`config.mk`:
```
export PLATFORM = ihp-sg13g2
export DESIGN_NAME = mw_stage_reg
export DESIGN_NICKNAME = d
export VERILOG_FILES = /design/src/rtl/mips_pkg.sv /design/src/rtl/w_load_ext.sv /design/src/rtl/mw_stage_reg.sv
export SDC_FILE = /design/constraint.sdc
export NUM_CORES = 1
export LEC_CHECK = 0
export ABC_CLOCK_PERIOD_IN_PS = 1600
export BUFFER_PORTS_ARGS = -buffer_cell sg13g2_buf_2
export CAP_MARGIN = 0
export CORE_MARGIN = 20
export CORE_UTILIZATION = 54
export DETAILED_ROUTE_END_ITERATION = 6
export PLACE_DENSITY_LB_ADDON = 0.12
export RECOVER_POWER = 50
export SYNTH_ARGS = -nofsm -noshare
export SYNTH_HDL_FRONTEND = slang
export SYNTH_SLANG_ARGS = --single-unit
```
`constraint.sdc`:
```
create_clock -name clk -period 1.6 [get_ports clk]
set_input_delay 0.08 -clock clk [delete_from_list [all_inputs] [get_ports clk]]
set_output_delay 0.08 -clock clk [all_outputs]
set_load 0.01 [all_outputs]
```
`src/rtl/mips_pkg.sv`:
```
// rtl/mips_pkg.sv - shared load/write-back encodings and W-stage record for the MIPS core
package mips_pkg;

  localparam int GPR_AW = 5;

  localparam logic [2:0] LD_W  = 3'd0;
  localparam logic [2:0] LD_B  = 3'd1;
  localparam logic [2:0] LD_BU = 3'd2;
  localparam logic [2:0] LD_H  = 3'd3;
  localparam logic [2:0] LD_HU = 3'd4;

  localparam logic [1:0] WD_ALU = 2'd0;
  localparam logic [1:0] WD_MEM = 2'd1;
  localparam logic [1:0] WD_PC8 = 2'd2;

  typedef struct packed {
    logic              valid;
    logic [31:0]       pc;
    logic [1:0]        a_lo;
    logic [31:0]       alu_out;
    logic [31:0]       rd;
    logic [2:0]        ld_type;
    logic [1:0]        wd_sel;
    logic [GPR_AW-1:0] wa;
    logic              we;
  } w_stage_t;

endpackage

```
`src/rtl/w_load_ext.sv`:
```
// rtl/w_load_ext.sv - byte/half selection and sign/zero extension of a loaded word
module w_load_ext
  import mips_pkg::*;
(
  input  logic [31:0] i_rd,
  input  logic [1:0]  i_offset,
  input  logic [2:0]  i_ld_type,
  output logic [31:0] o_ext
);

  logic [7:0]  w_byte;
  logic [15:0] w_half;

  always_comb begin
    w_byte = i_rd[7:0];
    case (i_offset)
      2'd1:    w_byte = i_rd[15:8];
      2'd2:    w_byte = i_rd[23:16];
      2'd3:    w_byte = i_rd[31:24];
      default: w_byte = i_rd[7:0];
    endcase
  end

  // Misaligned halves trap upstream, so only offset bit 1 picks the half.
  assign w_half = i_offset[1] ? i_rd[31:16] : i_rd[15:0];

  always_comb begin
    o_ext = i_rd;
    case (i_ld_type)
      LD_B:    o_ext = {{24{w_byte[7]}}, w_byte};
      LD_BU:   o_ext = {24'd0, w_byte};
      LD_H:    o_ext = {{16{w_half[15]}}, w_half};
      LD_HU:   o_ext = {16'd0, w_half};
      default: o_ext = i_rd;
    endcase
  end

endmodule

```
`src/rtl/mw_stage_reg.sv`:
```
// rtl/mw_stage_reg.sv - M/W pipeline register with load extension, write-back select and retire counter
// MW_TRACE_EN: when defined, prints a commit line for every nonzero-GPR write-back.
module mw_stage_reg
  import mips_pkg::*;
(
  input  logic              clk,
  input  logic              reset,
  input  logic              M_stall,
  input  logic              M_flush,
  input  logic              M_valid,
  input  logic [31:0]       M_PC,
  input  logic [31:0]       M_A,
  input  logic [31:0]       M_ALUout,
  input  logic [31:0]       M_RD,
  input  logic [2:0]        M_ld_type,
  input  logic [1:0]        M_wd_sel,
  input  logic [GPR_AW-1:0] M_wa,
  input  logic              M_we,
  output logic              W_valid,
  output logic [31:0]       W_PC,
  output logic [GPR_AW-1:0] W_wa,
  output logic              W_we,
  output logic [31:0]       W_wd,
  output logic              W_fwd_we,
  output logic [31:0]       W_retire_cnt
);

  w_stage_t    r_w;
  logic [31:0] r_retire_cnt;
  logic [31:0] w_ld_ext;
  logic        w_unused_a_hi;

  assign w_unused_a_hi = ^M_A[31:2];

  always_ff @(posedge clk) begin
    if (reset) begin
      r_w          <= '0;
      r_retire_cnt <= '0;
    end else begin
      // The instruction sitting in W retires whenever W advances, flush included.
      if (r_w.valid && !M_stall) begin
        r_retire_cnt <= r_retire_cnt + 32'd1;
      end
      if (M_flush) begin
        r_w <= '0;
      end else if (!M_stall) begin
        r_w <= '{valid:   M_valid,
                 pc:      M_PC,
                 a_lo:    M_A[1:0],
                 alu_out: M_ALUout,
                 rd:      M_RD,
                 ld_type: M_ld_type,
                 wd_sel:  M_wd_sel,
                 wa:      M_wa,
                 we:      M_we};
      end
    end
  end

  w_load_ext u_load_ext (
    .i_rd      (r_w.rd),
    .i_offset  (r_w.a_lo),
    .i_ld_type (r_w.ld_type),
    .o_ext     (w_ld_ext)
  );

  always_comb begin
    W_wd = 32'd0;
    case (r_w.wd_sel)
      WD_ALU:  W_wd = r_w.alu_out;
      WD_MEM:  W_wd = w_ld_ext;
      WD_PC8:  W_wd = r_w.pc + 32'd8;
      default: W_wd = 32'd0;
    endcase
  end

  assign W_valid      = r_w.valid;
  assign W_PC         = r_w.pc;
  assign W_wa         = r_w.wa;
  assign W_we         = r_w.we & r_w.valid;
  assign W_fwd_we     = W_we & (r_w.wa != '0);
  assign W_retire_cnt = r_retire_cnt;

`ifdef MW_TRACE_EN
  always @(posedge clk) begin
    if (!reset && W_we && (W_wa != '0)) begin
      $display("%d@%h: $%d <= %h", $time, W_PC, W_wa, W_wd);
    end
  end
`else
`endif

endmodule

```
After elaboration in Yosys (flattened, before gate mapping)
Index checks and enable logic that the tools add are counted.
Widths: inputs -> output; s select.
- bitwise operators: 2
- add/subtract/negate cells: 2
- equality and inequality tests: 9
- reduce and logical (&&, ||, !) cells: 5
- multiplexer cells: 4
- operators by type and width (cell ; count):
    $pmux 32 s4 ; 1
    $pmux 32 s3 ; 1
    $add 32x1->32 const B ; 1
    $add 32x4->32 const B ; 1
    $pmux 8 s3 ; 1
    $mux 16 ; 1
    $eq 2x2->1 const B ; 3
    $eq 3x2->1 const B ; 2
    $reduce_bool 5->1 ; 1
    $eq 2x1->1 const B ; 2
    $eq 3x1->1 const B ; 1
    $eq 3x3->1 const B ; 1
    $and 1x1->1 ; 2
    $logic_not 2->1 ; 1
    $reduce_or 2->1 ; 1
    $logic_and 1x1->1 ; 1
    $logic_not 1->1 ; 1
- register bits: 142
- logic and storage cells: 32
- output and inout bits: 104

Longest topological paths before layout
Gate-level depths: netlist of run 1.
- depth after elaboration: 4
- gate-level depth with buffers: 9

Hierarchy
Synthesis of run 1 repeated with hierarchy kept, for this count alone.
- cells, all modules: 1078
- area, all modules: 16147.6 um2
- modules (own cells, without submodules) (module ; cells an instance ; area an instance (um2) ; times used):
    mw_stage_reg ; 894 ; 13858.3 ; 1
    w_load_ext ; 184 ; 2289.2 ; 1

Least setup slack after synthesis of run 1
OpenSTA, ideal clock, no wires.
- kind: reg-to-output
- start point: register r_w (netlist bit W_PC[3])
- end point: output W_wd[30]
- cell stages (with the launch flop): 10
- arrival: 1139 ps
- slack: 381 ps
- required time: 1520 ps
- cells stage by stage: dfrbpq_1 buf_8 and4_1 buf_8 nand4_1 buf_4 buf_16 nor4_2 xnor2_1 o21ai_1
- word-level cells in the longest chain between the ends: 2
- ends and longest elaborated chain (element ; RTL line ; source):
    start, declared ; mw_stage_reg.sv:28 ; w_stage_t r_w;
    start signal, assigned ; mw_stage_reg.sv:47 ; r_w <= '{valid: M_valid,
    $add 32x4->32 ; mw_stage_reg.sv:72 ; WD_PC8: W_wd = r_w.pc + 32'd8;
    $pmux 32 s3 ; mw_stage_reg.sv:69 ; case (r_w.wd_sel)
    end, declared ; mw_stage_reg.sv:23 ; output logic [31:0] W_wd,
No other way between the ends.

Worst setup path after layout of run 1
- start point: register r_w (netlist bit W_PC[10])
- end point: output W_wd[30]
Same word-level chain as after synthesis.

==> impl_metrics.json, run 1 <==
{
  "cts_buffers": 49,
  "grt_usage_pct": 12.7,
  "finalMaxSlewViolations": 0,
  "initial_core_util_pct": 55.8,
  "p_leak_nw": 507,
  "grt_overflow_total": 0,
  "n_fill_cell": 1140,
  "cp_cell_sequence": "and4_2 > nand4_1 > buf_4 > buf_1 > nor4_2 > xnor2_1 > o21ai_1 > buf_2",
  "root_buffer": "buf_8",
  "gp_congestion": 0.580,
  "slew_headroom_pct": 88.7,
  "grt_pass1_wl_um": 61700,
  "crit_type": "reg -> out",
  "core_region_area_um2": 27200,
  "synthToLayoutAreaGrowth_pct": 43.3,
  "route.vias.total": 8802,
  "grt_max_degree": 17,
  "worst_hold_slack_ns": 0.0857,
  "drv_fanout": 1,
  "io_pins": 248,
  "dieArea_um2": 43200,
  "rsz0062_at_grt": "yes",
  "avgRoutedWirePerCell_um": 26.4,
  "avgSynthCellArea_um2": 15.1,
  "syn_area_um2": 15200,
  "fin_ws_ns": -0.0610,
  "num-nets-final": 1705,
  "worst_pin_slew_ns": 0.283,
  "io_buffers": 217,
  "metal2_length_um": 22200,
  "ant_nets": 0,
  "antennaDiodeCount": 0,
  "tritoncts": "built",
  "p_per_area_nw_per_um2": 462,
  "fp.dieW_um": 208,
  "cts.sinks": 142,
  "drt_iter0_markers": 535,
  "dr_wl_metal4_um": 2690,
  "viasPerCell": 5.60,
  "die_h_um": 208,
  "htreeDepth": 5,
  "final_core_util_pct": 80.0,
  "critPathMaxStageDelay_ns": 0.20,
  "min_path_type": "in -> reg",
  "synth_flop_cell": "dfrbpq_1",
  "crit_arrival_ns": 1.58,
  "drive_gt1_share_pct": 18.4,
  "setup_tns_ns": -0.201,
  "post-route-period-util_pct": 104,
  "multiInputGateArea_um2": 7100,
  "fin_crit_ns": 1.66,
  "cp_num_buf_inv": 3,
  "drcViolationCount": 0,
  "startpoint_type": "register",
  "num_rows": 43,
  "clk_pin_slew_ns": 0.03,
  "metal3WireLength_um": 16600,
  "hold_viol": 0,
  "endpoint_kind": "output pin",
  "critPathTopFamily": "simple AND/OR/NAND/NOR gates",
  "synth_cells": 1005,
  "drt_wl_total_um": 41500,
  "grt_pass1_vias": 8829,
  "ys_types": 39,
  "vdd_drop_max_mv": 4.77,
  "cp.required_ns": 1.52,
  "yosys_warnings": 1,
  "finalClockSkew_ns": 0.00616,
  "worst_path_max_delay_cell": "and4_2",
  "clock_path_buffers": 3,
  "setup_violations": 8,
  "hpwlAfterDp_um": 29500,
  "taps": 0,
  "clk_latency_ns": 0.37,
  "dr.pass1.iters": 4,
  "violations": "max-fanout violations, negative setup slack",
  "max_freq_ghz": 0.602,
  "seqCellArea_um2": 6990,
  "final-instance-count-excl-fill": 1573,
  "yosysSeqAreaShare_pct": 45.7,
  "drv_cap": 0,
  "dp_slack_ns": 0.0826,
  "status": "finished, violations left",
  "antenna_found_initial": 0,
  "worstPathMaxFanout": 5,
  "synth-seq-cells": 142,
  "dp_cells": 1353
}
power breakdown:
part / internal, mW / switching (mW) / total (mW)
Combinational: 0.410 / 0.369 / 0.779
Sequential: 4.92 / 0.0504 / 4.97
Clock: 2.99 / 1.34 / 4.33
sequential cells by signal, indices dropped and copies added, names as in the netlist:
name / flops
r_w: 72
W_wa: 5
W_retire_cnt: 32
W_valid: 1
W_PC: 32
final timing paths:
check,depth (start not counted),end,startpoint,slack [ns]
setup / recovery,8,W_wd[30],W_PC[10]$_SDFFE_PP0N_,-0.06
hold / removal,4,r_w[7]$_SDFFE_PP0N_,M_stall,0.09
setup reg to reg,7,W_retire_cnt[20]$_SDFFE_PP0P_,W_retire_cnt[0]$_SDFFE_PP0P_,0.18
hold reg to reg,2,r_w[72]$_SDFFE_PP0N_,r_w[72]$_SDFFE_PP0N_,0.30
metal layers:
layer	vias to the layer above	track usage [%]	part of all wire (%)
Metal1	4444	-	-
Metal3	355	18.2	40
Metal2	4003	33.6	54
Metal4	0	0.987	6.5
Metal5	-	0	0
what timing repair did:
| action | in CTS | in global routing |
|---|---|---|
| resized for setup | 46 | 25 |
| setup endpoints to repair | 31 | 31 |
| endpoints found under the hold margin | 112 | 0 |
| pin swaps | 23 | 29 |
| hold buffers | 111 | 0 |
| setup buffers | 31 | 15 |
cell usage after synthesis (all sizes together) (4+ instances only):
master	n	area share, %
nor3	12	0.95
inv	21	0.78
and4	8	0.76
mux2	8	0.95
dfrbpq	142	46
xor2	28	2.7
xnor2	25	2.4
nor2b	10	0.60
nand3	14	0.84
a221oi	14	1.3
nor4	9	1.1
buf	119	7.3
and2	12	0.72
and3	6	0.50
a21oi	131	7.9
a21o	21	1.8
nand2b	111	6.6
nand4	27	1.9
or2	4	0.24
nor2	37	1.8
nand2	164	7.8
o21ai	69	4.1
metrics by stage:
| step | power [mW] | cell area, um^2 |
|---|---|---|
| global placement | 5.56 | 17900 |
| global route | 10.4 | 21800 |
| finish | 10.1 | 21800 |
| detailed placement | 5.57 | 17900 |
| floorplan | 5.32 | 16200 |
| CTS | 10.1 | 21700 |
cell usage in the layout (no fill, tap or decap), drive strengths merged:
cell / instances
buf: 422
nand2: 164
tiehi: 142
dfrbpq: 142
a21oi: 131
nand2b: 111
dlygate4sd3: 111
o21ai: 69
nor2: 37
inv: 35
xor2: 28
nand4: 27
xnor2: 25
a21o: 21
nand3: 14
a221oi: 14
and2: 12
nor3: 12
nor2b: 10
nor4: 9
mux2: 8
and4: 8
and3: 6
or2: 4
nand3b: 3
or4: 3
a22oi: 2
or3: 2
mux4: 1
tightest hold or removal path, delay by kind of cell:
family	cells	cell delay (ns)
AOI/OAI and AO/OA	1	0.06
buffers and inverters	2	0.22
and+or+nand+nor	1	0.05
kinds of logic (layout without fill, tap and decap cells):
kind of cell	count (synthesis)	after routing	share of synthesized area (%)
other	1	142	0.0477
DFF	142	142	45.7
and+or+nand+nor	422	422	24.6
xor gates and xnor gates	53	53	5.06
muxes	9	9	1.21
buffers and inverters	141	568	8.15
AOI/OAI and AO/OA	237	237	15.2
cell type report:
type,count,share of cell area [%]
Multi-Input combinational cell,721,32.6
Sequential cell,142,32.1
Timing Repair Buffer,484,22.8
Clock buffer,49,6.90
Tie cell,142,4.73
Inverter,21,0.566
Clock inverter,14,0.350
Note: power is estimated with default switching activity, not from simulation.
==> inputs of run 2 (changes only) <==
- ABC_CLOCK_PERIOD_IN_PS: 1600 -> 1400
- CORE_UTILIZATION: 54 -> 49
- clock period: 1.6 -> 1.4 ns (I/O delays scaled with it)
==> run 2 against run 1 <==
Compared with the run above:
- the flow still finishes with violations (max-fanout violations, negative setup slack)
- register-to-register slack lost 0.06 ns
- critical path type unchanged
- setup slack got worse by 0.20 ns
- largest power group unchanged
- cell count up 0.32%
- critical endpoint is now W_wd[24]
- clock skew shrank 0.0030 ns
- die area grew 8.2%
- largest cell class unchanged
- non-clock buffer count rose by 5
==> impl_metrics.json, run 2 (synthesized netlist as in run 1, its figures left out) <==
{
  "setup_violations": 32,
  "hpwlAfterDp_um": 30100,
  "p_sw_mw": 1.95,
  "cts_buffers": 49,
  "reg2reg_from": "W_retire_cnt[5]$_SDFFE_PP0P_",
  "drt_wl_total_um": 40000,
  "intPower_mw": 9.51,
  "fin_area_um2": 21900,
  "drcViolationCount": 0,
  "dr_wl_metal4_um": 2070,
  "violations": "max-fanout violations, negative setup slack",
  "antennaDiodeCount": 0,
  "final_cell_mix": "189 x buf_1, 173 x buf_2, 161 x nand2_1",
  "hold_viol": 0,
  "antenna_found_initial": 0,
  "avgRoutedWirePerCell_um": 25.3,
  "endpoint_kind": "output pin",
  "grt_pass1_wl_um": 60300,
  "synthToLayoutAreaGrowth_pct": 44.1,
  "io_buffers": 217,
  "vdd_drop_max_mv": 19.8,
  "min_path_type": "in -> reg",
  "taps": 0,
  "cp.required_ns": 1.33,
  "grt_overflow_total": 0,
  "metal2_length_um": 21000,
  "slew_headroom_pct": 87.7,
  "hp-start": "M_flush",
  "max_freq_ghz": 0.601,
  "io_pins": 248,
  "p_seq_share_pct": 49.5,
  "n_fill_cell": 1400,
  "rsz0062_at_grt": "yes",
  "worst_hold_slack_ns": 0.0943,
  "metal3WireLength_um": 16900,
  "dieArea_um2": 46700,
  "crit_start": "W_PC[5]$_SDFFE_PP0N_",
  "largest_reg_flops": 72,
  "clk_pin_slew_ns": 0.03,
  "num-nets-final": 1710,
  "initial_core_util_pct": 50.9,
  "drv_cap": 0,
  "gp_congestion": 0.570,
  "tritoncts": "built",
  "grt_max_degree": 17,
  "finalMaxSlewViolations": 0,
  "ant_nets": 0,
  "status": "finished, violations left",
  "p_per_area_nw_per_um2": 523,
  "layout_commonest_cell": "buf_1",
  "post-route-period-util_pct": 119,
  "pwr-share-clk_pct": 42.6,
  "num_rows": 45,
  "viasPerCell": 5.42,
  "p_leak_nw": 657,
  "cts.sinks": 142,
  "grt_usage_pct": 11.1,
  "postPlaceCellArea_um2": 18100,
  "root_buffer": "buf_8",
  "die_h_um": 216,
  "swShare_pct": 17.0,
  "drv_fanout": 1,
  "fp.dieW_um": 216,
  "startpoint_type": "register",
  "crit_arrival_ns": 1.60,
  "fin_total_pwr_mw": 11.5,
  "drive_gt1_share_pct": 17.7,
  "worstPathMaxFanout": 8,
  "worst_pin_slew_ns": 0.309,
  "fin_crit_ns": 1.67,
  "clk_latency_ns": 0.37,
  "finalClockSkew_ns": 0.00314,
  "route.vias.total": 8554,
  "core_region_area_um2": 29900,
  "crit_type": "reg -> out",
  "clock_path_buffers": 3,
  "htreeDepth": 5,
  "comb_power_share_pct": 7.9,
  "fin_ws_ns": -0.265,
  "drt_iter0_markers": 495,
  "grt_pass1_vias": 8673,
  "dr.pass1.iters": 4,
  "regMostFlops": "r_w"
}
==> run 2: repair_timing <==
action,4_1_cts,5_1_grt
hold endpoints to repair,121,0
hold buffers,112,0
gates resized for setup,43,16
pin swaps,45,28
setup endpoints to repair,32,36
setup buffers,17,11
==> run 2: critical path: stages, from the launching register on <==
cell      delay (ns)
dfrbpq_1        0.18
and4_2          0.25
nand4_1         0.13
buf_4           0.14
buf_8           0.10
nor3_2          0.12
xnor2_1         0.11
o21ai_1         0.10
buf_2           0.10
==> run 2: through the flow <==
step           setup TNS (ns)  instances  worst slack, ns  utilization, %
6_report                -6.23       1578           -0.265            73.3
5_1_grt                 -9.78       1578           -0.388            73.3
4_1_cts                 -5.96       1569           -0.273            73.3
3_5_place_dp          -0.0508       1377          -0.0482            60.6
3_3_place_gp                0       1376          0.00991            60.6
2_1_floorplan               0       1146            0.191               -
==> run 2: power groups by stage <==
| stage | logic (mW) | clock network, mW | registers, mW |
|---|---|---|---|
| 2_1_floorplan | 0.391 | 0 | 5.69 |
| 3_3_place_gp | 0.669 | 0 | 5.71 |
| 3_5_place_dp | 0.675 | 0 | 5.71 |
| 4_1_cts | 0.891 | 4.93 | 5.67 |
| 5_1_grt | 0.986 | 5.14 | 5.68 |
| 6_report | 0.905 | 4.89 | 5.67 |
==> run 2: path summary, 6_finish.rpt <==
path	cells past startpoint	slack, ns	to
worst max-delay path	8	-0.27	W_wd[24]
worst min-delay path	3	0.09	W_PC[10]$_SDFFE_PP0N_
worst max register to register	6	0.12	W_retire_cnt[28]$_SDFFE_PP0P_
worst min register to register	2	0.29	r_w[72]$_SDFFE_PP0N_
==> run 2: cell type report <==
class | count | area [um^2] | area share (%)
clock inverter | 14 | 76.2 | 0.348
timing repair buffer | 489 | 5120 | 23.4
sequential | 142 | 6970 | 31.8
inverter | 21 | 122 | 0.555
multi-input combinational | 721 | 7100 | 32.4
clock buffer | 49 | 1500 | 6.86
tie | 142 | 1030 | 4.70
==> run 2: per-layer routing <==
layer   vias up  part of all wire (%)  global-route usage, %
Metal1     4454                     -                      -
Metal2     3835                    52                   28.0
Metal3      263                    42                   17.0
Metal4        2                   5.2                  0.953
Metal5        -                 0.025                      0
==> inputs of run 3 (changes only) <==
- CORE_MARGIN: 20 -> 22
- HOLD_SLACK_MARGIN: unset -> 0.15
- REMOVE_ABC_BUFFERS: unset -> 1
==> run 3 against run 2 <==
Compared with the run above:
- the run still ends with max-fanout violations, negative setup slack unresolved
- sequential share of layout area fell by 0.57 points
- largest power group unchanged
- core utilization is 0.28 points lower
- final area rose by 1.8%
- clock-buffer cell count unchanged
- flip-flop and latch count did not move
- wire length grew 3.9%
- highest routed layer unchanged
- largest cell class unchanged
- power rose by 0.88%
==> impl_metrics.json, run 3 (synthesized netlist as in run 1, its figures left out) <==
{
  "post-route-period-util_pct": 126,
  "highest_layer": "Metal5",
  "critPathTopFamily": "simple AND/OR/NAND/NOR gates",
  "io_pins": 248,
  "worstPathMaxFanout": 3,
  "endpoint_kind": "output pin",
  "dr_wl_metal4_um": 1910,
  "antennaDiodeCount": 0,
  "io_buffers": 217,
  "drv_fanout": 1,
  "grt_max_degree": 17,
  "ant_nets": 0,
  "layout_commonest_cell": "buf_1",
  "n_fill_cell": 1461,
  "grt_usage_pct": 11.1,
  "grt_overflow_total": 0,
  "crit_type": "reg -> out",
  "worst_pin_slew_ns": 0.281,
  "vdd_drop_max_mv": 8.52,
  "metal2_length_um": 22100,
  "drt_iter0_markers": 508,
  "cts_buffers": 49,
  "hp-start": "M_flush",
  "crit_start": "W_PC[6]$_SDFFE_PP0N_",
  "drv_cap": 0,
  "slew_headroom_pct": 88.8,
  "dieArea_um2": 48500,
  "antenna_found_initial": 0,
  "cts.sinks": 142,
  "crit_arrival_ns": 1.70,
  "startpoint_type": "register",
  "taps": 0,
  "largest_reg_flops": 72,
  "final_cell_mix": "214 x buf_1, 170 x buf_2, 160 x nand2_1",
  "core_region_area_um2": 30500,
  "finalMaxSlewViolations": 0,
  "rsz0062_at_grt": "yes",
  "tritoncts": "built",
  "finalClockSkew_ns": 0.00421,
  "min_to": "W_PC[8]$_SDFFE_PP0N_",
  "path_common_cell": "buf_2",
  "grt_pass1_wl_um": 61700,
  "critPathMaxStageDelay_ns": 0.25,
  "reg2reg_slack_ns": 0.08,
  "hpwlAfterDp_um": 30600,
  "status": "finished, violations left",
  "hold_depth": 4,
  "min_path_type": "in -> reg",
  "drive_gt1_share_pct": 17.5,
  "cp_cell_sequence": "and4_2 > buf_1 > buf_8 > and3_1 > buf_2 > nand2_2 > xor2_1 > o21ai_1 > buf_2",
  "fp.dieW_um": 220,
  "route.vias.total": 8702,
  "max_freq_ghz": 0.567,
  "regMostFlops": "r_w",
  "clk_pin_slew_ns": 0.03,
  "reg2reg_from": "W_retire_cnt[19]$_SDFFE_PP0P_",
  "drcViolationCount": 0,
  "p_leak_nw": 672,
  "fin_total_pwr_mw": 11.6,
  "reg2reg_depth": 7,
  "num-nets-final": 1746,
  "num_rows": 46,
  "root_buffer": "buf_8",
  "dp_cells": 1380,
  "grt_pass1_vias": 8737,
  "viasPerCell": 5.39,
  "initial_core_util_pct": 49.8,
  "cp.required_ns": 1.33,
  "synthToLayoutAreaGrowth_pct": 46.8,
  "final-instance-count-excl-fill": 1614,
  "p_per_area_nw_per_um2": 518,
  "drt_wl_total_um": 41500,
  "clock_path_buffers": 3,
  "avgRoutedWirePerCell_um": 25.7,
  "fin_crit_ns": 1.77,
  "worst_hold_slack_ns": 0.178,
  "violations": "max-fanout violations, negative setup slack",
  "htreeDepth": 5,
  "hold_viol": 0,
  "fin_ws_ns": -0.365,
  "rr_endpoint": "W_retire_cnt[27]$_SDFFE_PP0P_",
  "die_h_um": 220,
  "worst_path_max_delay_cell": "and4_2",
  "clk_latency_ns": 0.37,
  "metal3WireLength_um": 17500,
  "dr.pass1.iters": 5,
  "setup_violations": 36,
  "gp_congestion": 0.579,
  "cp_num_buf_inv": 4
}
## run 3: cell types whose count changed in the layout (fill, tap and decap cells not counted), sizes merged
cell / before / now
buf: 426 / 454
dlygate4sd3: 112 / 120
## run 3: worst max path at each step
stage / endpoint / slack [ns] / depth (start not counted)
final: W_wd[15] / -0.37 / 9
after global placement: W_wd[9] / -0.05 / 5
after floorplan: W_retire_cnt[28]$_SDFFE_PP0P_ / -0.29 / 5
after detailed placement: W_wd[8] / -0.08 / 5
after global routing: W_wd[22] / -0.48 / 8
after CTS: W_wd[28] / -0.32 / 8
## run 3: layer usage
layer   vias to the layer above  GRT usage, %
Metal1                     4519             -
Metal5                        -             0
Metal2                     3919          28.5
Metal3                      259          17.0
Metal4                        5         0.376
## run 3: per-stage QoR
step | setup WS, ns | TNS (ns) | utilization [%] | cell area [um^2]
finish | -0.365 | -8.15 | 73.1 | 22300
detailed placement | -0.0769 | -0.123 | 59.6 | 18200
global route | -0.480 | -12.14 | 73.1 | 22300
global placement | -0.0526 | -0.104 | 59.6 | 18200
floorplan | -0.294 | -4.25 | - | 15100
CTS | -0.319 | -7.14 | 72.9 | 22300
## run 3: worst reg2reg max path: cells and delay by family, from the launching register on
kind                   cells  stage delay (ns)
DFF                        1             0.21
and+or+nand+nor            5             0.75
buffers and inverters      2             0.26
## run 3: layout make-up
cell class / count / area (um^2) / area share (%)
multi-input combinational: 721 / 7110 / 31.8
sequential: 142 / 6970 / 31.2
timing repair buffer: 525 / 5520 / 24.7
clock buffer: 49 / 1500 / 6.74
tie: 142 / 1030 / 4.62
inverter: 21 / 122 / 0.545
clock inverter: 14 / 76.2 / 0.341
## run 3: timing repair
action,4_1_cts,5_1_grt
setup buffers,35,18
hold buffers,120,0
pin swaps,51,25
endpoints found under the hold margin,121,0
endpoints found under the setup margin,32,40
cloned,0,0
gates resized for setup,49,10
## run 3: where the power goes
group          internal [mW]  switching [mW]
sequential              5.61          0.0552
combinational          0.494           0.429
clock                   3.42            1.56
total                   9.52            2.04
